Note: the PDK is modified. The flow below ran on IHP SG13G2 with a modified .lib file, in which the cells' delays, pin capacitances and power were randomly rescaled. The results are therefore not those of the original IHP SG13G2. The other PDK files (.lef, .gds, wire RC) are unchanged.

--- config.mk ---
export PLATFORM = ihp-sg13g2
export DESIGN_NAME = k005297_bubble_page_tx_flat
export DESIGN_NICKNAME = d
export VERILOG_FILES = /design/src/rtl/k005297_bubble_page_tx_if.sv /design/src/rtl/k005297_bubble_page_tx.sv /design/src/flat_wrapper.sv
export SDC_FILE = /design/constraint.sdc
export NUM_CORES = 1
export LEC_CHECK = 0
export BUFFER_PORTS_ARGS = -buffer_cell sg13g2_buf_2
export CAP_MARGIN = 20
export CELL_PAD_IN_SITES_DETAIL_PLACEMENT = 1
export CELL_PAD_IN_SITES_GLOBAL_PLACEMENT = 2
export CORE_ASPECT_RATIO = 1.4
export CORE_MARGIN = 30
export CORE_UTILIZATION = 40
export CTS_CLUSTER_DIAMETER = 200
export CTS_CLUSTER_SIZE = 8
export DETAILED_ROUTE_END_ITERATION = 16
export LIB_FILES = /design/modified/sg13g2_stdcell_typ_1p20V_25C.lib
export PLACE_DENSITY = 0.79
export SLEW_MARGIN = 10
export SYNTH_ARGS = -nofsm -noshare
export SYNTH_HDL_FRONTEND = slang
export SYNTH_SLANG_ARGS = --single-unit
--- constraint.sdc ---
create_clock -name clk -period 1.85 [get_ports clk]
set_input_delay 0.0925 -clock clk [delete_from_list [all_inputs] [get_ports clk]]
set_output_delay 0.0925 -clock clk [all_outputs]
set_load 0.03 [all_outputs]
--- src/rtl/k005297_bubble_page_tx_if.sv ---
// k005297_bubble_page_tx_if: byte-feed handshake, control and serial output of the bubble page transmitter.
interface k005297_bubble_page_tx_if;
    logic       cen_n;
    logic       start;
    logic       bvalid;
    logic [7:0] bdata;
    logic       breq;
    logic       bdout;
    logic       busy;
    logic       done;
    logic       underrun;
    modport master (output cen_n, start, bvalid, bdata, input breq, bdout, busy, done, underrun);
    modport slave (input cen_n, start, bvalid, bdata, output breq, bdout, busy, done, underrun);
endinterface

--- src/rtl/k005297_bubble_page_tx.sv ---
// k005297_bubble_page_tx: frames SYNC, page bytes, optional CRC-16 and a zero gap onto one MSB-first serial line.
// Define K005297_BUBBLE_TX_CRC_EN to include the CRC-16/CCITT trailer after the data bytes.
module k005297_bubble_page_tx #(
    parameter int          PAGE_BYTES = 64,
    parameter int          BIT_DIV    = 4,
    parameter logic [15:0] SYNC_WORD  = 16'hF0A5,
    parameter int          GAP_BITS   = 8
) (
    input logic clk,
    input logic rst_n,
    k005297_bubble_page_tx_if.slave bus
);
    localparam int DATA_BITS = 8 * PAGE_BYTES;
    typedef enum logic [2:0] {
        IDLE, SYNC, DATA,
`ifdef K005297_BUBBLE_TX_CRC_EN
        CRC,
`endif
        GAP
    } state_t;
    state_t      state, state_d;
    logic [3:0]  div, div_d;
    logic [10:0] cnt, cnt_d, len;
    logic [15:0] sh, sh_d;
    logic [7:0]  hold, hold_d, nb;
    logic        hok, hok_d, req, req_d, dout, dout_d, fin, fin_d, und, und_d;
    logic        take, wrap, last, load;
`ifdef K005297_BUBBLE_TX_CRC_EN
    logic [15:0] crc, crc_d, crc_n;
`endif
    assign bus.breq     = req;
    assign bus.bdout    = dout;
    assign bus.busy     = state != IDLE;
    assign bus.done     = fin;
    assign bus.underrun = und;
    always_comb begin
        state_d = state;
        div_d   = div;
        cnt_d   = cnt;
        sh_d    = sh;
        hold_d  = hold;
        hok_d   = hok;
        req_d   = req;
        dout_d  = dout;
        und_d   = und;
        fin_d   = 1'b0;
        take    = req && bus.bvalid;
        nb      = take ? bus.bdata : (hok ? hold : 8'h00);
        wrap    = div == 4'(BIT_DIV - 1);
`ifdef K005297_BUBBLE_TX_CRC_EN
        crc_d   = crc;
        crc_n   = {crc[14:0], 1'b0} ^ ((crc[15] ^ sh[15]) ? 16'h1021 : 16'h0000);
        len     = state == SYNC ? 11'd16 : state == DATA ? 11'(DATA_BITS) : state == CRC ? 11'd16 : 11'(GAP_BITS);
`else
        len     = state == SYNC ? 11'd16 : state == DATA ? 11'(DATA_BITS) : 11'(GAP_BITS);
`endif
        last    = cnt == len - 11'd1;
        load    = (state == SYNC && last) || (state == DATA && !last && cnt[2:0] == 3'd7);
        if (!bus.cen_n) begin
            if (take) begin
                hold_d = bus.bdata;
                hok_d  = 1'b1;
                req_d  = 1'b0;
            end
            if (state == IDLE) begin
                if (bus.start) begin
                    state_d = SYNC;
                    sh_d    = SYNC_WORD;
                    dout_d  = SYNC_WORD[15];
                    div_d   = 4'd0;
                    cnt_d   = 11'd0;
                    und_d   = 1'b0;
                    hok_d   = 1'b0;
                    req_d   = 1'b0;
`ifdef K005297_BUBBLE_TX_CRC_EN
                    crc_d   = 16'hFFFF;
`endif
                end
            end else begin
                div_d = wrap ? 4'd0 : div + 4'd1;
                if (wrap) begin
                    cnt_d  = last ? 11'd0 : cnt + 11'd1;
                    sh_d   = {sh[14:0], 1'b0};
                    dout_d = sh[14];
                    case (state)
                        SYNC: begin
                            if (cnt == 11'd14) req_d = 1'b1;
                            if (last) state_d = DATA;
                        end
                        DATA: begin
                            if (cnt[2:0] == 3'd6 && cnt < 11'(DATA_BITS - 8)) req_d = 1'b1;
`ifdef K005297_BUBBLE_TX_CRC_EN
                            crc_d = crc_n;
                            if (last) begin
                                state_d = CRC;
                                sh_d    = crc_n;
                                dout_d  = crc_n[15];
                            end
                        end
                        CRC: begin
                            if (last) begin
                                state_d = GAP;
                                dout_d  = 1'b0;
                            end
`else
                            if (last) begin
                                state_d = GAP;
                                dout_d  = 1'b0;
                            end
`endif
                        end
                        default: begin
                            dout_d = 1'b0;
                            if (last) begin
                                state_d = IDLE;
                                fin_d   = 1'b1;
                            end
                        end
                    endcase
                    // a missing byte still occupies its slot, sent as zeros
                    if (load) begin
                        sh_d   = {nb, 8'h00};
                        dout_d = nb[7];
                        und_d  = und | ~(take | hok);
                        hok_d  = 1'b0;
                        req_d  = 1'b0;
                    end
                end
            end
        end
    end
    always_ff @(posedge clk) begin
        if (!rst_n) begin
            state <= IDLE;
            div   <= 4'd0;
            cnt   <= 11'd0;
            sh    <= 16'h0000;
            hold  <= 8'h00;
            hok   <= 1'b0;
            req   <= 1'b0;
            dout  <= 1'b0;
            fin   <= 1'b0;
            und   <= 1'b0;
`ifdef K005297_BUBBLE_TX_CRC_EN
            crc   <= 16'hFFFF;
`endif
        end else begin
            state <= state_d;
            div   <= div_d;
            cnt   <= cnt_d;
            sh    <= sh_d;
            hold  <= hold_d;
            hok   <= hok_d;
            req   <= req_d;
            dout  <= dout_d;
            fin   <= fin_d;
            und   <= und_d;
`ifdef K005297_BUBBLE_TX_CRC_EN
            crc   <= crc_d;
`endif
        end
    end
endmodule

--- src/flat_wrapper.sv ---
// flat-port wrapper written by rule: the top's interface ports become plain ports
module k005297_bubble_page_tx_flat 
#(
    parameter int          PAGE_BYTES = 64,
    parameter int          BIT_DIV    = 4,
    parameter logic [15:0] SYNC_WORD  = 16'hF0A5,
    parameter int          GAP_BITS   = 8
)
  (clk, rst_n, bus_cen_n, bus_start, bus_bvalid, bus_bdata, bus_breq, bus_bdout, bus_busy, bus_done, bus_underrun);
  k005297_bubble_page_tx_if bus_i ();
  input logic clk;
  input logic rst_n;
  input wire logic [$bits(bus_i.cen_n)-1:0] bus_cen_n;
  input wire logic [$bits(bus_i.start)-1:0] bus_start;
  input wire logic [$bits(bus_i.bvalid)-1:0] bus_bvalid;
  input wire logic [$bits(bus_i.bdata)-1:0] bus_bdata;
  output wire logic [$bits(bus_i.breq)-1:0] bus_breq;
  output wire logic [$bits(bus_i.bdout)-1:0] bus_bdout;
  output wire logic [$bits(bus_i.busy)-1:0] bus_busy;
  output wire logic [$bits(bus_i.done)-1:0] bus_done;
  output wire logic [$bits(bus_i.underrun)-1:0] bus_underrun;
  assign bus_i.cen_n = bus_cen_n;
  assign bus_i.start = bus_start;
  assign bus_i.bvalid = bus_bvalid;
  assign bus_i.bdata = bus_bdata;
  assign bus_breq = bus_i.breq;
  assign bus_bdout = bus_i.bdout;
  assign bus_busy = bus_i.busy;
  assign bus_done = bus_i.done;
  assign bus_underrun = bus_i.underrun;
  k005297_bubble_page_tx #(.PAGE_BYTES(PAGE_BYTES), .BIT_DIV(BIT_DIV), .SYNC_WORD(SYNC_WORD), .GAP_BITS(GAP_BITS)) u_core (.clk(clk), .rst_n(rst_n), .bus(bus_i));
endmodule
--- ihp-sg13g2_excerpts/config.mk ---
# Excerpt of ihp-sg13g2/config.mk
# A value set with ?= is a default, which the design's own settings replace.
export DONT_USE_CELLS += \
sg13g2_lgcp_1 \
sg13g2_sighold \
sg13g2_slgcp_1 \
sg13g2_dfrbp_2
export IO_PLACER_V ?= Metal2
export IO_PLACER_H ?= Metal3
export CORE_MARGIN ?= 17.5
export PLACE_DENSITY ?= 0.65
export MIN_ROUTING_LAYER    ?= Metal2
export MAX_ROUTING_LAYER    ?= Metal5
--- ihp-sg13g2_excerpts/tech.lef ---
# Excerpt of ihp-sg13g2/lef/sg13g2_tech.lef
LAYER Metal2
  TYPE ROUTING ;
  DIRECTION VERTICAL ;
  PITCH 0.48 ;
  WIDTH 0.20 ;
END Metal2
LAYER Metal3
  TYPE ROUTING ;
  DIRECTION HORIZONTAL ;
  PITCH 0.42 ;
  WIDTH 0.20 ;
END Metal3
LAYER Metal4
  TYPE ROUTING ;
  DIRECTION VERTICAL ;
  PITCH 0.48 ;
  WIDTH 0.20 ;
END Metal4
LAYER Metal5
  TYPE ROUTING ;
  DIRECTION HORIZONTAL ;
  PITCH 0.42 ;
  WIDTH 0.20 ;
END Metal5
# Excerpt of ihp-sg13g2/lef/sg13g2_stdcell.lef
SITE CoreSite
  CLASS CORE ;
  SIZE 0.48 BY 3.78 ;
END CoreSite
--- ihp-sg13g2_excerpts/setRC.tcl ---
# Excerpt of ihp-sg13g2/setRC.tcl
# Resistance in kohm and capacitance in pF, per um of wire. Final timing uses extracted values instead.
set_layer_rc -layer Metal2 -resistance 2.53519E-03 -capacitance 1.69121E-04
set_layer_rc -layer Metal3 -resistance 1.54329E-03 -capacitance 1.82832E-04
set_layer_rc -layer Metal4 -resistance 6.31424E-04 -capacitance 1.66454E-04
set_layer_rc -layer Metal5 -resistance 6.84051E-04 -capacitance 8.57431E-05
set_wire_rc -signal -resistance 2.07259E-03 -capacitance 1.73072E-04
set_wire_rc -clock -resistance 2.48603E-03 -capacitance 1.44812E-04
--- ihp-sg13g2_excerpts/modified/cells.lib ---
/* Modified .lib (not the original IHP SG13G2 values) */
/* Excerpt of the modified library that the flow read. It holds, for a selection of cell families,
   the type with the most total area after synthesis of the first run. Some cells of the worst setup
   path after synthesis of the first run are included. Some of that path's arcs have their delay
   table, with only the index points near the path's slews and loads. Where several tables fit an
   arc's edges, the slowest sets its delay; tables that set no delay on this path are left out. The
   other tables are samples, cut to their first index points. Other cells, attributes and tables are
   omitted. */
/* /design/modified/sg13g2_stdcell_typ_1p20V_25C.lib (modified) */
library (sg13g2_stdcell_typ_1p20V_25C) {
  delay_model : table_lookup;
  capacitive_load_unit (1,pf);
  leakage_power_unit : "1pW";
  time_unit : "1ns";
  voltage_unit : "1V";
  nom_voltage : 1.2;
  power_lut_template (POWER_7x7ds1) {
    variable_1 : input_transition_time;
    variable_2 : total_output_net_capacitance;
  }
  lu_table_template (TIMING_DELAY_7x7ds1) {
    variable_1 : input_net_transition;
    variable_2 : total_output_net_capacitance;
  }
  power_lut_template (passive_POWER_7x1ds1) {
    variable_1 : input_transition_time;
  }
  cell (sg13g2_a21oi_1) {
    area : 9.072;
    cell_leakage_power : 202.624;
    pin (Y) {
      direction : "output";
      function : "!((A1*A2)+B1)";
      internal_power () {
        related_pin : "B1";
        rise_power (POWER_7x7ds1) {
          index_1 ("0.0186, 0.0966, 0.174");
          index_2 ("0.001, 0.0234");
          values ( \
            "0.00297645, 0.00357032", \
            "0.00289756, 0.00324001", \
            "0.00310195, 0.00313841" \
          );
        }
      }
    }
    pin (A1) {
      direction : "input";
      capacitance : 0.00286322;
    }
    pin (A2) {
      direction : "input";
      capacitance : 0.00289702;
    }
    pin (B1) {
      direction : "input";
      capacitance : 0.00273438;
    }
  }
  cell (sg13g2_a22oi_1) {
    area : 10.8486;
    pin (Y) {
      direction : "output";
      function : "!((A1*A2)+(B1*B2))";
      timing () {
        related_pin : "A2";
        timing_sense : negative_unate;
        timing_type : combinational;
        when : "(A1 * B1)";
        cell_fall (TIMING_DELAY_7x7ds1) {
          index_1 ("0.0966, 0.174, 0.3294");
          index_2 ("0.001, 0.0234");
          values ( \
            "0.0785711, 0.180684", \
            "0.0991092, 0.213344", \
            "0.128457, 0.267354" \
          );
        }
      }
    }
    pin (A1) {
      direction : "input";
      capacitance : 0.00294843;
    }
    pin (A2) {
      direction : "input";
      capacitance : 0.00294091;
    }
    pin (B1) {
      direction : "input";
      capacitance : 0.00288598;
    }
    pin (B2) {
      direction : "input";
      capacitance : 0.00286462;
    }
  }
  cell (sg13g2_and2_1) {
    area : 9.072;
    cell_leakage_power : 209.167;
    pin (X) {
      direction : "output";
      function : "(A*B)";
      timing () {
        related_pin : "A";
        timing_sense : positive_unate;
        timing_type : combinational;
        cell_rise (TIMING_DELAY_7x7ds1) {
          index_1 ("0.0186, 0.0966, 0.174");
          index_2 ("0.001, 0.0234");
          values ( \
            "0.079557, 0.162098", \
            "0.118185, 0.201894", \
            "0.143533, 0.228234" \
          );
        }
      }
    }
    pin (A) {
      direction : "input";
      capacitance : 0.0021866;
    }
    pin (B) {
      direction : "input";
      capacitance : 0.00218106;
    }
  }
  cell (sg13g2_buf_1) {
    area : 7.2576;
    cell_leakage_power : 103.698;
    pin (X) {
      direction : "output";
      function : "A";
      timing () {
        related_pin : "A";
        timing_sense : positive_unate;
        timing_type : combinational;
        cell_rise (TIMING_DELAY_7x7ds1) {
          index_1 ("0.0186, 0.0966, 0.174");
          index_2 ("0.001, 0.0234, 0.039");
          values ( \
            "0.0641142, 0.148756, 0.204969", \
            "0.107037, 0.192504, 0.248809", \
            "0.133887, 0.220305, 0.276502" \
          );
        }
      }
    }
    pin (A) {
      direction : "input";
      capacitance : 0.00228602;
    }
  }
  cell (sg13g2_dfrbpq_1) {
    area : 48.9888;
    cell_leakage_power : 418.623;
    pin (Q) {
      direction : "output";
      function : "IQ";
      timing () {
        related_pin : "CLK";
        timing_sense : non_unate;
        timing_type : rising_edge;
        cell_rise (TIMING_DELAY_7x7ds1) {
          index_1 ("0.0186, 0.0966");
          index_2 ("0.001, 0.0234, 0.039");
          values ( \
            "0.156312, 0.221556, 0.264872", \
            "0.193883, 0.259702, 0.303134" \
          );
        }
      }
    }
    pin (CLK) {
      direction : "input";
      capacitance : 0.0025758;
      internal_power () {
        rise_power (passive_POWER_7x1ds1) {
          index_1 ("0.0186, 0.0966");
          values ( \
            "0.0194424, 0.0187625" \
          );
        }
      }
    }
    pin (D) {
      direction : "input";
      capacitance : 0.00132025;
    }
    pin (RESET_B) {
      direction : "input";
      capacitance : 0.00473059;
    }
    ff (IQ,IQN) {
      clear : "RESET_B'";
      clocked_on : "CLK";
      next_state : "D";
    }
  }
  cell (sg13g2_inv_1) {
    area : 5.4432;
    cell_leakage_power : 53.5527;
    pin (Y) {
      direction : "output";
      function : "!(A)";
      timing () {
        related_pin : "A";
        timing_sense : negative_unate;
        timing_type : combinational;
        cell_rise (TIMING_DELAY_7x7ds1) {
          index_1 ("0.0186, 0.0966, 0.174");
          index_2 ("0.001, 0.0234, 0.039");
          values ( \
            "0.0187139, 0.0772562, 0.116605", \
            "0.0362484, 0.115915, 0.156831", \
            "0.045008, 0.146537, 0.192226" \
          );
        }
      }
    }
    pin (A) {
      direction : "input";
      capacitance : 0.00246601;
    }
  }
  cell (sg13g2_mux2_1) {
    area : 18.144;
    cell_leakage_power : 268.51;
    pin (X) {
      direction : "output";
      function : "(!S*A0)+(S*A1)";
      timing () {
        related_pin : "A0";
        timing_sense : positive_unate;
        timing_type : combinational;
        cell_rise (TIMING_DELAY_7x7ds1) {
          index_1 ("0.0186, 0.0966");
          index_2 ("0.001, 0.0234");
          values ( \
            "0.0878716, 0.166418", \
            "0.127371, 0.206288" \
          );
        }
      }
    }
    pin (A0) {
      direction : "input";
      capacitance : 0.00233566;
    }
    pin (A1) {
      direction : "input";
      capacitance : 0.00242307;
    }
    pin (S) {
      direction : "input";
      capacitance : 0.00424226;
    }
  }
  cell (sg13g2_nand2_1) {
    area : 7.2576;
    cell_leakage_power : 120.243;
    pin (Y) {
      direction : "output";
      function : "!(A*B)";
    }
    pin (A) {
      direction : "input";
      capacitance : 0.00245304;
    }
    pin (B) {
      direction : "input";
      capacitance : 0.0025314;
    }
  }
  cell (sg13g2_nand3_1) {
    area : 9.072;
    pin (Y) {
      direction : "output";
      function : "!(A*B*C)";
      timing () {
        related_pin : "C";
        timing_sense : negative_unate;
        timing_type : combinational;
        cell_fall (TIMING_DELAY_7x7ds1) {
          index_1 ("0.0186, 0.0966, 0.174");
          index_2 ("0.001, 0.0234");
          values ( \
            "0.0731534, 0.246417", \
            "0.106103, 0.286417", \
            "0.127858, 0.320234" \
          );
        }
      }
    }
    pin (A) {
      direction : "input";
      capacitance : 0.0024478;
    }
    pin (B) {
      direction : "input";
      capacitance : 0.00255807;
    }
    pin (C) {
      direction : "input";
      capacitance : 0.00253229;
    }
  }
  cell (sg13g2_nor2_1) {
    area : 7.2576;
    cell_leakage_power : 94.5328;
    pin (Y) {
      direction : "output";
      function : "!(A+B)";
      timing () {
        related_pin : "B";
        timing_sense : negative_unate;
        timing_type : combinational;
        cell_fall (TIMING_DELAY_7x7ds1) {
          index_1 ("0.0966, 0.174, 0.3294");
          index_2 ("0.001, 0.0234, 0.039");
          values ( \
            "0.0673865, 0.186858, 0.245218", \
            "0.085088, 0.240485, 0.309173", \
            "0.107436, 0.320672, 0.409197" \
          );
        }
      }
      internal_power () {
        related_pin : "B";
        rise_power (POWER_7x7ds1) {
          index_1 ("0.0186, 0.0966");
          index_2 ("0.001, 0.0234");
          values ( \
            "0.00386465, 0.0045875", \
            "0.00372033, 0.00414927" \
          );
        }
      }
    }
    pin (A) {
      direction : "input";
      capacitance : 0.00273661;
    }
    pin (B) {
      direction : "input";
      capacitance : 0.00262715;
    }
  }
  cell (sg13g2_nor3_2) {
    area : 16.3296;
    pin (Y) {
      direction : "output";
      function : "!(A+B+C)";
      timing () {
        related_pin : "C";
        timing_sense : negative_unate;
        timing_type : combinational;
        cell_rise (TIMING_DELAY_7x7ds1) {
          index_1 ("0.0966, 0.174");
          index_2 ("0.001, 0.0468, 0.078");
          values ( \
            "0.108463, 0.441229, 0.656431", \
            "0.130714, 0.488979, 0.704092" \
          );
        }
      }
    }
    pin (A) {
      direction : "input";
      capacitance : 0.00518372;
    }
    pin (B) {
      direction : "input";
      capacitance : 0.00517662;
    }
    pin (C) {
      direction : "input";
      capacitance : 0.00501466;
    }
  }
  cell (sg13g2_o21ai_1) {
    area : 9.072;
    cell_leakage_power : 195.026;
    pin (Y) {
      direction : "output";
      function : "!((A1+A2)*B1)";
      timing () {
        related_pin : "A1";
        timing_sense : negative_unate;
        timing_type : combinational;
        cell_rise (TIMING_DELAY_7x7ds1) {
          index_1 ("0.0186, 0.0966");
          index_2 ("0.001, 0.0234");
          values ( \
            "0.0942465, 0.315314", \
            "0.134441, 0.361005" \
          );
        }
      }
    }
    pin (A1) {
      direction : "input";
      capacitance : 0.00286582;
    }
    pin (A2) {
      direction : "input";
      capacitance : 0.00283951;
    }
    pin (B1) {
      direction : "input";
      capacitance : 0.00272819;
    }
  }
  cell (sg13g2_or2_1) {
    area : 9.072;
    cell_leakage_power : 158.555;
    pin (X) {
      direction : "output";
      function : "(A+B)";
      timing () {
        related_pin : "A";
        timing_sense : positive_unate;
        timing_type : combinational;
        cell_rise (TIMING_DELAY_7x7ds1) {
          index_1 ("0.0186, 0.0966");
          index_2 ("0.001, 0.0234, 0.039");
          values ( \
            "0.0512937, 0.11133, 0.150854", \
            "0.0851127, 0.145625, 0.185198" \
          );
        }
      }
    }
    pin (A) {
      direction : "input";
      capacitance : 0.00209844;
    }
    pin (B) {
      direction : "input";
      capacitance : 0.00195255;
    }
  }
  cell (sg13g2_tiehi) {
    area : 7.2576;
    cell_leakage_power : 63.292;
    pin (L_HI) {
      direction : "output";
      function : "1";
    }
  }
  cell (sg13g2_xnor2_1) {
    area : 14.5152;
    pin (Y) {
      direction : "output";
      function : "!(A^B)";
      timing () {
        related_pin : "B";
        timing_sense : positive_unate;
        timing_type : combinational;
        when : "A";
        cell_rise (TIMING_DELAY_7x7ds1) {
          index_1 ("0.0186, 0.0966, 0.174");
          index_2 ("0.001, 0.0234");
          values ( \
            "0.112999, 0.223927", \
            "0.166549, 0.279979", \
            "0.201987, 0.316901" \
          );
        }
      }
    }
    pin (A) {
      direction : "input";
      capacitance : 0.00489096;
    }
    pin (B) {
      direction : "input";
      capacitance : 0.00442683;
    }
  }
  cell (sg13g2_xor2_1) {
    area : 14.5152;
    cell_leakage_power : 192.21;
    pin (X) {
      direction : "output";
      function : "(A^B)";
    }
    pin (A) {
      direction : "input";
      capacitance : 0.00499838;
    }
    pin (B) {
      direction : "input";
      capacitance : 0.00446798;
    }
  }
}
# results with the modified .lib
# Yosys cells after proc, flatten, opt, wreduce, memory -nomap -nowiden
# Index checks and enable logic that the tools add are counted.
# word_totals
word_cells	92
reg_bits	46
input_bits	13
# classes
reduce_logical	18
mux	46
eq_ne	8
n_addsub	3
bitwise_logic	6
order_cmp	1
# op_table
operator	count
15-bit 2-to-1 mux	4
11-bit 2-to-1 mux	5
1-bit 2-to-1 mux	22
3-bit 2-to-1 mux	6
8-bit 2-to-1 mux	2
4-bit 2-to-1 mux	3
11-bit by 1-bit adder with 11-bit output, second input constant	1
11-bit == test	1
11-bit by 4-bit == test with 1-bit output, second input constant	1
11-bit by 9-bit < comparator with 1-bit output, second input constant	1
11-bit by 1-bit subtractor with 11-bit output, second input constant	1
10-bit 2-to-1 mux	1
4-bit AND reduction	2
3-bit == test, second input constant	2
3-bit one-hot mux with 2 select lines	1
2-bit nonzero test	3
6-bit OR reduction	1
1-bit logical AND	5
4-bit by 1-bit adder with 4-bit output, second input constant	1
4-bit by 2-bit == test with 1-bit output, second input constant	1
1-bit inverter	4
1-bit one-hot mux with 2 select lines	2
2-bit AND reduction	2
3-bit by 1-bit == test with 1-bit output, second input constant	1
8 further kinds	9

# Longest topological paths before layout
# Gate-level depths: netlist of the first run.
# logic_depth
word_depth	12
ltp_mapped	9
depth_no_buf	7

# Worst setup path before layout of the first run
# OpenSTA, ideal clock, no wires.
# synth_path
path_kind	register to register
startpoint	register u_core.cnt[0]
endpoint	register u_core.state[1]
required_time_ps	1717
t_arrival_ps	1295
slack_ps	422
period_less_slack_ps	1428
stages_incl_launch_ff	7
setup_ps	133
path_cell_list	dfrbpq_1 -> nand3_1 -> nor4_1 -> a22oi_1 -> nor3_2 -> xnor2_1 -> nor2_1
# synth_between
elab_chain_cells	3
# synth_rtl
item	line	rtl
start, declared	k005297_bubble_page_tx.sv:23	logic [10:0] cnt, cnt_d, len;
start signal, assigned	k005297_bubble_page_tx.sv:150	cnt <= cnt_d;
11-bit == test	k005297_bubble_page_tx.sv:57	last = cnt == len - 11'd1;
2-bit nonzero test (no source line)	n/a	
4-bit AND reduction (no source line)	n/a	
end signal, assigned	k005297_bubble_page_tx.sv:148	state <= state_d;
end, declared	k005297_bubble_page_tx.sv:21	state_t state, state_d;
# No other way between the ends.
# A chain may end at the register's enable or synchronous reset.

# Worst setup path after layout of the first run
# layout_path
startpoint	register u_core.cnt[0]
endpoint	register u_core.state[0]
# The elaborated chain is that of the path after synthesis.

# Cells and area after synthesis of the first run, for the excerpt's cell types
# synth_cell_usage
cell_type	count	total_area_um2
dfrbpq_1	45	2204.5
a21oi_1	31	281.2
nor2_1	34	246.8
o21ai_1	27	244.9
a22oi_1	16	173.6
nand2_1	23	166.9
xor2_1	11	159.7
nand3_1	15	136.1
mux2_1	5	90.7
buf_1	12	87.1
inv_1	11	59.9
xnor2_1	4	58.1
and2_1	5	45.4
or2_1	3	27.2
nor3_2	1	16.3
tiehi	1	7.3
other types (17)	40	450.0
total	284	4455.6

# Cell delays on the worst setup path before layout of the first run
# OpenSTA, ideal clock, no wires.
# synth_launch
path_kind	register to register
launch_clk_at_ns	0.0000
# synth_arcs
cell_type	arc	edges	input_transition_ns	load_cap_pF	arc_delay_ns
dfrbpq_1	CLK to Q	rise to rise	0.0000	0.0172	0.1945
nand3_1	C to Y	rise to fall	0.0794	0.0132	0.1965
nor4_1	B to Y	fall to rise	0.1739	0.0030	0.2761
a22oi_1	A2 to Y	rise to fall	0.1986	0.0156	0.1809
nor3_2	C to Y	fall to rise	0.1446	0.0071	0.1689
xnor2_1	B to Y	rise to rise	0.1546	0.0027	0.2018
nor2_1	B to Y	rise to fall	0.1254	0.0013	0.0759
# synth_capture
t_arrival_ns	1.2945
required_time_ns	1.7166
slack_ns	0.4221

# results with the modified .lib
==> results of run 1 <==
==> metal layers <==
| layer | global-route usage | wire length [microns] | vias to the layer above | part of all wire |
|---|---|---|---|---|
| Metal3 | 0.0652 | 3570 | 16 | 0.38 |
| Metal4 | 0 | 89 | 0 | 0.0096 |
| Metal1 | - | - | 1160 | - |
| Metal5 | 0 | 0 | - | 0 |
| Metal2 | 0.135 | 5650 | 1015 | 0.61 |
==> sequential cells by signal, summed over array words and instances (netlist names) <==
register	flops
u_core.sh	15
u_core.cnt	11
u_core.hold	8
u_core.div	4
u_core.state	2
u_core.bus.bdout	1
u_core.bus.breq	1
u_core.bus.done	1
u_core.bus.underrun	1
u_core.hok	1
==> worst paths after layout <==
| check | start | end | slack, ps | cells after the start |
|---|---|---|---|---|
| setup reg to reg | u_core.cnt[0] | u_core.state[0] | 150 | 9 |
| setup / recovery | u_core.cnt[0] | u_core.state[0] | 150 | 9 |
| hold / removal | rst_n | u_core.bus.breq | 50 | 3 |
| hold reg to reg | u_core.sh[6] | u_core.sh[7] | 310 | 2 |
==> area by class of cell <==
type | count | area [sq um] | share of cell area
Clock buffer | 12 | 158 | 0.0299
Inverter | 11 | 59.9 | 0.0114
Multi-Input combinational cell | 210 | 2030 | 0.384
Sequential cell | 45 | 2200 | 0.418
Tie cell | 45 | 327 | 0.0619
Timing Repair Buffer | 53 | 497 | 0.0943
==> tightest hold or removal path, delay by kind of cell <==
family / cells / cell delay (ps)
AO/OA/AOI/OAI: 2 / 120
buffers and inverters: 1 / 120
==> power groups by stage <==
stage	Clock [mW]	Combinational, mW	Sequential (mW)
6_report	0.465	0.113	2.34
5_1_grt	0.509	0.127	2.34
4_1_cts	0.479	0.113	2.34
3_5_place_dp	0	0.101	2.38
3_3_place_gp	0	0.101	2.38
2_1_floorplan	0	0.0653	2.38
==> kinds of logic (layout without fill, tap and decap cells) <==
group | after synthesis | after routing
xor+xnor | 15 | 15
mux | 5 | 5
flops | 45 | 45
buf+inv | 28 | 76
other cells | 1 | 45
simple gates | 113 | 113
compound gates | 77 | 77
==> per-stage QoR <==
stage	instance area, sq um	setup WS (ps)	hold WS (ps)	utilization	TNS [ps]
after global routing	5270	-75.9	67.2	0.491	-195
after detailed placement	4960	34.5	305	0.462	0
after global placement	4960	141	296	0.462	0
after floorplan	4780	422	205	-	0
after CTS	5250	21.9	49.3	0.489	0
final	5270	152	51.5	0.491	0
==> cells in the final DEF (no fill, tap or decap) <==
master         instances
dfrbpq_1              45
tiehi                 45
nor2_1                34
a21oi_1               31
o21ai_1               27
buf_1                 26
nand2_1               23
buf_2                 21
a22oi_1               16
nand3_1               15
inv_1                 11
xor2_1                11
buf_4                 10
nor3_1                 8
dlygate4sd3_1          8
nand4_1                6
nand2b_1               5
nor2b_1                5
mux2_1                 5
and2_1                 5
xnor2_1                4
or2_1                  3
a21o_1                 2
nor2_2                 1
or3_1                  1
a21oi_2                1
nor4_1                 1
or4_1                  1
nor4_2                 1
nor3_2                 1
and3_1                 1
and4_1                 1
nand3b_1               1
==> timing repair <==
action,4_1_cts,5_1_grt
pin swaps,1,2
gates cloned,0,0
endpoints found under the setup margin,1,10
hold buffers,8,0
setup buffers,0,2
hold endpoints to repair,8,0
==> reports/results.txt, run 1 <==
Synth Register Bits: 45
Clock Pin Slew Worst Setup and Hold Paths: 60 ps
overall die height: 185 microns
Net Sw Frac: 0.101
Finished Layout Cells: 376
post-synthesis compound-gate area fraction: 0.166
Antenna Cells: 0
Worst-Margin Slew: 392 ps
Max transition margin: 0.844
Pwr Density: 554 nW/um^2
DIE AREA: 27600 sq um
Crit path max-delay family: simple AND/OR/NAND/NOR gates
top-area cell type share of the netlist area: 0.495
CTS H-tree lvls: 3
GR Util All Layers: 0.0481
Post-Syn Instances: 284
largest stage delay on the critical path: 250 ps
fraction of layout cells with a size suffix above 1: 0.0931
Final Net Count: 388
sequential-to-total area share from yosys stat: 0.495
largest net degree at the start of global routing: 9
worst hold path class: in2reg
CP Capture Type: flip-flop
Synth cell types: 33
Area contributors post-synth: dfrbpq_1 (49%), a21oi_1 (6.3%), nor2_1 (5.5%), o21ai_1 (5.5%), a22oi_1 (3.9%)
Final Cycle Share: 0.918
f_max: 0.589 GHz
num tapcells: 0
first-pass GRT wire length: 14800 microns
number of routed nets with antenna violations: 0
Routed WL: 9320 microns
antenna violations before repair: 0
Starting Density: 0.415
worst-path fanout max: 7
syn_area_per_cell: 15.7 sq um
Clock Root Buffer: buf_4
worst endpoint data arrival time: 1870 ps
# IOs: 18
clock network power share: 0.159
max_cap viols: 0
min Tclk post-route: 1700 ps
Fillers: 777
Design Power: 2.92 mW
sequential share of power: 0.802
dpl hpwl: 7160 microns
most common cell in the netlist: dfrbpq_1
cells along the critical path: nand3_1 -> buf_4 -> nor4_2 -> buf_1 -> a22oi_1 -> buf_1 -> a21oi_1 -> nor2_1 -> nor3_1
clk sinks: 45
max-fanout violation count: 0
combinational family with the most area after synthesis: simple AND/OR/NAND/NOR gates
Synth Flop Type: dfrbpq_1
DP Cell Count: 354
Mapped Area: 4460 sq um
Die X: 149 microns
WP data required: 2020 ps
Final Hold Viols: 0
DRC: 0
1st-iter DRT viols: 120
Post-synth top cells: dfrbpq_1 (45), nor2_1 (34), a21oi_1 (31)
Worst-Skew Late Latency: 310 ps
P_sw: 0.294 mW
Worst VDD drop: 11.9 mV
core area: 10700 sq um
simple-gate share of the synthesized area: 0.219
post-synth top area cell: dfrbpq_1
CP most frequent cell: buf_1
Site Rows: 32
Area Growth Syn to Fin: 18.3%
Gates resized, CTS repair: 0
cts bufs inserted: 9
Max Clock Skew: 7.82 ps
routability cong.: 0.468
Via Count: 2191
Final Max Tran Viols: 0
vias in the first global route: 2267
WP buf/inv: 3
nature of the critical path startpoint: flip-flop
leakage power: 351 nW
CTS tree: built
Internal Pwr Total: 2.63 mW
xor/xnor cell area share of the yosys netlist: 0.0489
GRT overflow: 0
drt wl/cell: 24.8 microns
Bufs on Longest Clock Path: 2
vias per cell: 5.83
post-synthesis mux area share: 0.0204
# setup viols final: 0
Port-buffer cells: 17
Synth warnings: 1
slowest stage cell, crit path: dfrbpq_1
combinational power share: 0.039
crit path kind: reg2reg
status: finished clean
DRT Pass-1 Iters: 4
(Power assumes the default switching activity.)
==> inputs of run 2 (changes only) <==
--- a/config.mk
+++ b/config.mk
@@ -5,18 +5,19 @@
 export SDC_FILE = /design/constraint.sdc
 export NUM_CORES = 1
 export LEC_CHECK = 0
+export ABC_AREA = 1
 export BUFFER_PORTS_ARGS = -buffer_cell sg13g2_buf_2
 export CAP_MARGIN = 20
 export CELL_PAD_IN_SITES_DETAIL_PLACEMENT = 1
 export CELL_PAD_IN_SITES_GLOBAL_PLACEMENT = 2
 export CORE_ASPECT_RATIO = 1.4
 export CORE_MARGIN = 30
-export CORE_UTILIZATION = 40
+export CORE_UTILIZATION = 38
 export CTS_CLUSTER_DIAMETER = 200
 export CTS_CLUSTER_SIZE = 8
 export DETAILED_ROUTE_END_ITERATION = 16
 export LIB_FILES = /design/modified/sg13g2_stdcell_typ_1p20V_25C.lib
-export PLACE_DENSITY = 0.79
+export PLACE_DENSITY = 0.78
 export SLEW_MARGIN = 10
 export SYNTH_ARGS = -nofsm -noshare
 export SYNTH_HDL_FRONTEND = slang
# results with the modified .lib
==> run 2 against run 1 <==
Compared with the run above: utilization shrank 3.4 points; global-route usage is 0.44 points lower; non-clock buffer count fell by 18; die area up 3.1%; wire length is 6.0% lower; critical path depth stayed put; synthesized cell count is 13% higher; register-to-register slack improved by 97 ps; fmax grew 6.0%; critical path type unchanged; largest power group unchanged; highest routed layer unchanged.
==> reports/results.txt, run 2 <==
status: finished clean
Metal4 wire len: 60 microns (-33%)
Largest register FFs: 15 (unchanged)
most frequent cells in the layout: inv_1 (55), nand2_1 (55), a21oi_1 (49)
Clock Root Buffer: buf_4
max-fanout violation count: 0 (unchanged)
syn_area_per_cell: 13.8 sq um (-12%)
Routed WL: 8760 microns (-6.0%)
Port-buffer cells: 17 (unchanged)
WP data required: 2040 ps (+20 ps)
DRT Pass-1 Iters: 4 (unchanged)
Worst-Skew Late Latency: 320 ps (about the same)
post-synth top area cell: dfrbpq_1
# IOs: 18 (unchanged)
Synth warnings: 1 (unchanged)
final worst slack: 249 ps (+96.7 ps)
Metal3 Wirelength: 3220 microns (-10%)
Regs by FF count: u_core.sh: 15 flops, u_core.cnt: 11 flops, u_core.hold: 8 flops
routability cong.: 0.473 (+1.0%)
top-area cell type share of the netlist area: 0.497 (+0.00175)
Site Rows: 33 (+3.1%)
Final Hold Viols: 0 (unchanged)
CTS tree: built
antenna violations before repair: 0 (unchanged)
# setup viols final: 0 (unchanged)
Clock Pin Slew Worst Setup and Hold Paths: 60 ps (about the same)
drt wl/cell: 21.6 microns (-13%)
f_max: 0.625 GHz (+6.0%)
Metal2 wire length: 5490 microns (-3.0%)
Final Cycle Share: 0.865 (-0.0522)
min Tclk post-route: 1600 ps (-96.7 ps)
Post-Syn Instances: 321 (+13%)
leakage power: 394 nW (+12%)
crit path kind: reg2reg
Synth cell types: 22 (-33%)
Post-synth top cells: inv_1 (55), nand2_1 (55), a21oi_1 (50)
clk sinks: 45 (unchanged)
Area Growth Syn to Fin: 16.4%
Final Net Count: 417 (+7.5%)
number of routed nets with antenna violations: 0 (unchanged)
sequential-to-total area share from yosys stat: 0.497 (+0.00175)
Area contributors post-synth: dfrbpq_1 (50%), a21oi_1 (10%), nand2_1 (9.0%), inv_1 (6.7%), o21ai_1 (6.7%)
post-CTS setup buffers: 0 (unchanged)
first-pass GRT wire length: 14200 microns (-3.7%)
DIE AREA: 28400 sq um (+3.1%)
Starting Density: 0.392 (-0.0225)
Max Clock Skew: 11.7 ps (+3.90 ps)
1st-iter DRT viols: 82 (-32%)
worst-path fanout max: 7 (unchanged)
Pwr Density: 585 nW/um^2 (+5.5%)
max_cap viols: 0 (unchanged)
num tapcells: 0 (unchanged)
Bufs on Longest Clock Path: 2 (unchanged)
worst endpoint data arrival time: 1790 ps (-80 ps)
pre-CTS setup slack: 186 ps (+151 ps)
Synth Flop Type: dfrbpq_1
overall die height: 188 microns (+1.6%)
Worst VDD drop: 3.37 mV (-72%)
core area: 11300 sq um (+5.4%)
setup tns final: 0 ps (unchanged)
RSZ-0062 raised after global routing: false
Via Count: 2136 (-2.5%)
Antenna Cells: 0 (unchanged)
GRT overflow: 0 (unchanged)
cts bufs inserted: 9 (unchanged)
dpl hpwl: 7060 microns (-1.3%)
DRC: 0 (unchanged)
Max transition margin: 0.895 (+0.0516)
Final Max Tran Viols: 0 (unchanged)
Fillers: 838 (+7.9%)
Worst-Margin Slew: 263 ps (-129 ps)
Die X: 151 microns (+1.4%)
fraction of layout cells with a size suffix above 1: 0.136 (+0.0427)
Most flops, register: u_core.sh
largest net degree at the start of global routing: 9 (unchanged)
Synth Register Bits: 45 (unchanged)
Design Power: 3.02 mW (+3.4%)
vias per cell: 5.27 (-9.5%)
GR Util All Layers: 0.0437 (-0.00437)
nature of the critical path startpoint: flip-flop
vias in the first global route: 2258 (-0.40%)
CP Capture Type: flip-flop
worst hold path class: in2reg
CTS H-tree lvls: 3 (unchanged)
Mapped Area: 4440 sq um (-0.37%)
[run 2: cell types whose count changed in the layout (fill, tap and decap cells not counted), moves of 9 or more]
| cell | before | now |
|---|---|---|
| inv_1 | 11 | 55 |
| nand2_1 | 23 | 55 |
| nor2_1 | 34 | 15 |
| a21oi_1 | 31 | 49 |
| a22oi_1 | 16 | 0 |
| buf_1 | 26 | 15 |
| xor2_1 | 11 | 0 |
| nand2_2 | 0 | 9 |
[run 2: final cells by class]
cell class	count	area, sq um	share of cell area
multi-input cells	206	1810	0.351
clock buffers	12	158	0.0305
tie cells	45	327	0.0632
repair buffers	35	312	0.0604
flip-flops and latches	45	2200	0.427
inverters	62	354	0.0685
[run 2: worst paths after layout]
check	startpoint	endpoint	slack, ps	depth (start not counted)
setup / recovery	u_core.cnt[4]	u_core.sh[13]	250	9
hold / removal	bus_cen_n	u_core.bus.breq	40	4
setup reg to reg	u_core.cnt[4]	u_core.sh[13]	250	9
hold reg to reg	u_core.hold[3]	u_core.hold[3]	300	2
[run 2: what timing repair did]
item,CTS,global route
gates resized for setup,0,1
setup endpoints to repair,0,2
hold endpoints to repair,3,0
hold buffers,3,0
[run 2: critical path: stages, from the launching register on]
cell	delay [ps]
dfrbpq_1	250
nor2_1	130
nand3_1	180
a21oi_1	150
a21oi_1	140
a21oi_2	150
buf_1	260
a21oi_2	70
a21oi_1	80
a21oi_1	70
[run 2: cell families after synthesis]
group / after synthesis / share of synthesized area
flops: 45 / 0.497
simple gates: 117 / 0.218
other cells: 1 / 0.00163
compound gates: 88 / 0.186
buf+inv: 69 / 0.0948
xor+xnor: 1 / 0.00327
[run 2: metrics by stage]
stage	util	cell area (sq um)	std cells	hold slack, ps
finish	0.457	5170	405	40.3
global route	0.457	5170	405	26.6
CTS	0.456	5160	405	20.2
detailed placement	0.438	4960	390	282
global placement	0.438	4960	390	269
floorplan	-	4760	365	211
[run 2: power by group]
part / total [mW] / internal, mW / switching, mW
clock network: 0.459 / 0.242 / 0.217
registers: 2.39 / 2.38 / 0.0135
logic: 0.172 / 0.0699 / 0.102
[run 2: routing by layer]
layer,track usage,part of all wire,vias up
Metal2,0.127,0.63,947
Metal1,-,-,1184
Metal4,0,0.0068,0
Metal5,0,0,-
Metal3,0.0565,0.37,5
==> inputs of run 3 (changes only) <==
--- a/config.mk
+++ b/config.mk
@@ -17,7 +17,8 @@
 export CTS_CLUSTER_SIZE = 8
 export DETAILED_ROUTE_END_ITERATION = 16
 export LIB_FILES = /design/modified/sg13g2_stdcell_typ_1p20V_25C.lib
-export PLACE_DENSITY = 0.78
+export PLACE_DENSITY_LB_ADDON = 0.1
+export SETUP_SLACK_MARGIN = 0.15
 export SLEW_MARGIN = 10
 export SYNTH_ARGS = -nofsm -noshare
 export SYNTH_HDL_FRONTEND = slang
# results with the modified .lib
==> run 3 against run 2 <==
Compared with the run above: power is essentially flat; die area is the same; clock power is essentially flat; sequential cell count is the same; wire length is essentially flat; sequential share of layout area shrank 0.22 points; worst hold slack lost 12 ps; largest power group unchanged.
==> reports/results.txt, run 3 (synthesized netlist as in run 2, its figures left out) <==
CP Capture Type: flip-flop
max-fanout violation count: 0 (unchanged)
1st-iter DRT viols: 58 (-29%)
fraction of layout cells with a size suffix above 1: 0.145 (+0.00916)
Worst-Margin Slew: 253 ps (-9.37 ps)
Metal3 Wirelength: 3250 microns (+1.1%)
Max transition margin: 0.899 (+0.00374)
vias in the first global route: 2298 (+1.8%)
first-pass GRT wire length: 14200 microns (-0.41%)
overall die height: 188 microns (unchanged)
# setup viols final: 0 (unchanged)
core area: 11300 sq um (unchanged)
reg-to-reg critical path startpoint: u_core.cnt[4]
clk sinks: 45 (unchanged)
cts bufs inserted: 9 (unchanged)
Max Clock Skew: 6.63 ps (-5.10 ps)
worst endpoint data arrival time: 1700 ps (-90 ps)
DRT Pass-1 Iters: 4 (unchanged)
GRT overflow: 0 (unchanged)
Pwr Density: 582 nW/um^2 (-0.48%)
antenna violations before repair: 0 (unchanged)
DIE AREA: 28400 sq um (unchanged)
CTS H-tree lvls: 3 (unchanged)
DRC: 0 (unchanged)
Worst-Skew Late Latency: 320 ps (about the same)
Antenna Cells: 0 (unchanged)
worst hold path class: in2reg
Largest register FFs: 15 (unchanged)
f_max: 0.657 GHz (+5.2%)
min Tclk post-route: 1520 ps (-78.8 ps)
CTS tree: built
# IOs: 18 (unchanged)
setup tns final: 0 ps (unchanged)
Clock Pin Slew Worst Setup and Hold Paths: 60 ps (about the same)
Metal2 wire length: 5460 microns (-0.47%)
RSZ-0062 raised after global routing: false
max_cap viols: 0 (unchanged)
Area Growth Syn to Fin: 17.0%
status: finished clean
nature of the critical path startpoint: flip-flop
leakage power: 388 nW (-1.5%)
worst reg-to-reg setup slack: 330 ps (+80 ps)
max layer used: Metal4
dpl hpwl: 6980 microns (-1.2%)
Worst Setup EP: u_core.sh[1]
WHS: 28.7 ps (-11.5 ps)
Metal4 wire len: 43 microns (-28%)
Final Cycle Share: 0.823 (-0.0426)
Most flops, register: u_core.sh
Via Count: 2148 (+0.56%)
number of routed nets with antenna violations: 0 (unchanged)
Clock Root Buffer: buf_4
Port-buffer cells: 17 (unchanged)
Final Max Tran Viols: 0 (unchanged)
routability cong.: 0.469 (-0.93%)
Final Net Count: 419 (+0.48%)
vias per cell: 5.28 (about the same)
Regs by FF count: u_core.sh: 15 flops, u_core.cnt: 11 flops, u_core.hold: 8 flops
worst-case reg-to-reg path depth: 8 (-1)
Bufs on Longest Clock Path: 2 (unchanged)
largest net degree at the start of global routing: 9 (unchanged)
Worst VDD drop: 2.92 mV (-14%)
Routed WL: 8750 microns (about the same)
capturing point of the worst reg2reg path: u_core.sh[1]
worst-path fanout max: 6 (-1)
most frequent cells in the layout: inv_1 (55), nand2_1 (55), a21oi_1 (49)
Final Hold Viols: 0 (unchanged)
Site Rows: 33 (unchanged)
Starting Density: 0.392 (unchanged)
crit path kind: reg2reg
Die X: 151 microns (unchanged)
WP data required: 2030 ps (about the same)
num tapcells: 0 (unchanged)
crit path launch: u_core.cnt[4]
GR Util All Layers: 0.0434 (-0.000308)
drt wl/cell: 21.5 microns (-0.57%)
run 3: changes by cell type in the layout (fill, tap and decap cells not counted):
cell and delta:
nand2b_1 -1, nor2_2 +1, nor2_1 -1, buf_2 +2, nand2b_2 +1
run 3: repair_timing:
item / CTS / global route
gates resized for setup: 0 / 5
setup buffers: 1 / 3
endpoints found under the setup margin: 3 / 18
hold endpoints to repair: 3 / 0
pin swaps: 1 / 3
hold buffers: 3 / 0
run 3: worst min path at each step:
| stage | start | to | slack, ps | depth (start not counted) |
|---|---|---|---|---|
| final | bus_cen_n | u_core.bus.breq | 30 | 4 |
| after global routing | bus_cen_n | u_core.bus.breq | 20 | 4 |
| after global placement | u_core.hold[2] | u_core.hold[2] | 270 | 2 |
| after floorplan | bus_bdata[4] | u_core.hold[4] | 210 | 2 |
| after detailed placement | u_core.hold[2] | u_core.hold[2] | 280 | 2 |
| after CTS | bus_cen_n | u_core.bus.breq | 6 | 4 |
run 3: area by class of cell:
class / instances / area [sq um]
tie cells: 45 / 327
repair buffers: 37 / 330
multi-input cells: 206 / 1820
inverters: 62 / 354
clock buffers: 12 / 158
flip-flops and latches: 45 / 2200
fillers: 855 / 6120
run 3: through the flow:
stage	power, mW	worst slack [ps]	instances	cell area, sq um	util
2_1_floorplan	2.54	535	365	4760	-
3_3_place_gp	2.59	169	388	4940	0.437
3_5_place_dp	2.60	174	388	4940	0.437
4_1_cts	3.04	151	404	5150	0.456
5_1_grt	3.10	151	407	5190	0.459
6_report	3.02	328	407	5190	0.459
run 3: where the power goes:
group	total (mW)	internal (mW)	switching [mW]
Combinational	0.172	0.0703	0.101
Clock	0.460	0.242	0.218
Sequential	2.39	2.38	0.0141
Total	3.02	2.69	0.333
run 3: worst max-delay path, cell delays in order, from the launching register on:
cell,delay [ps]
dfrbpq_1,240
nor2_1,130
nand3_1,170
a21oi_1,150
a21oi_1,140
a21oi_2,160
buf_2,160
nand2b_2,90
o21ai_1,140
run 3: routing by layer:
metal,track usage,up-vias
Metal1,-,1185
Metal5,0,-
Metal4,0,0
Metal3,0.0563,10
Metal2,0.126,953
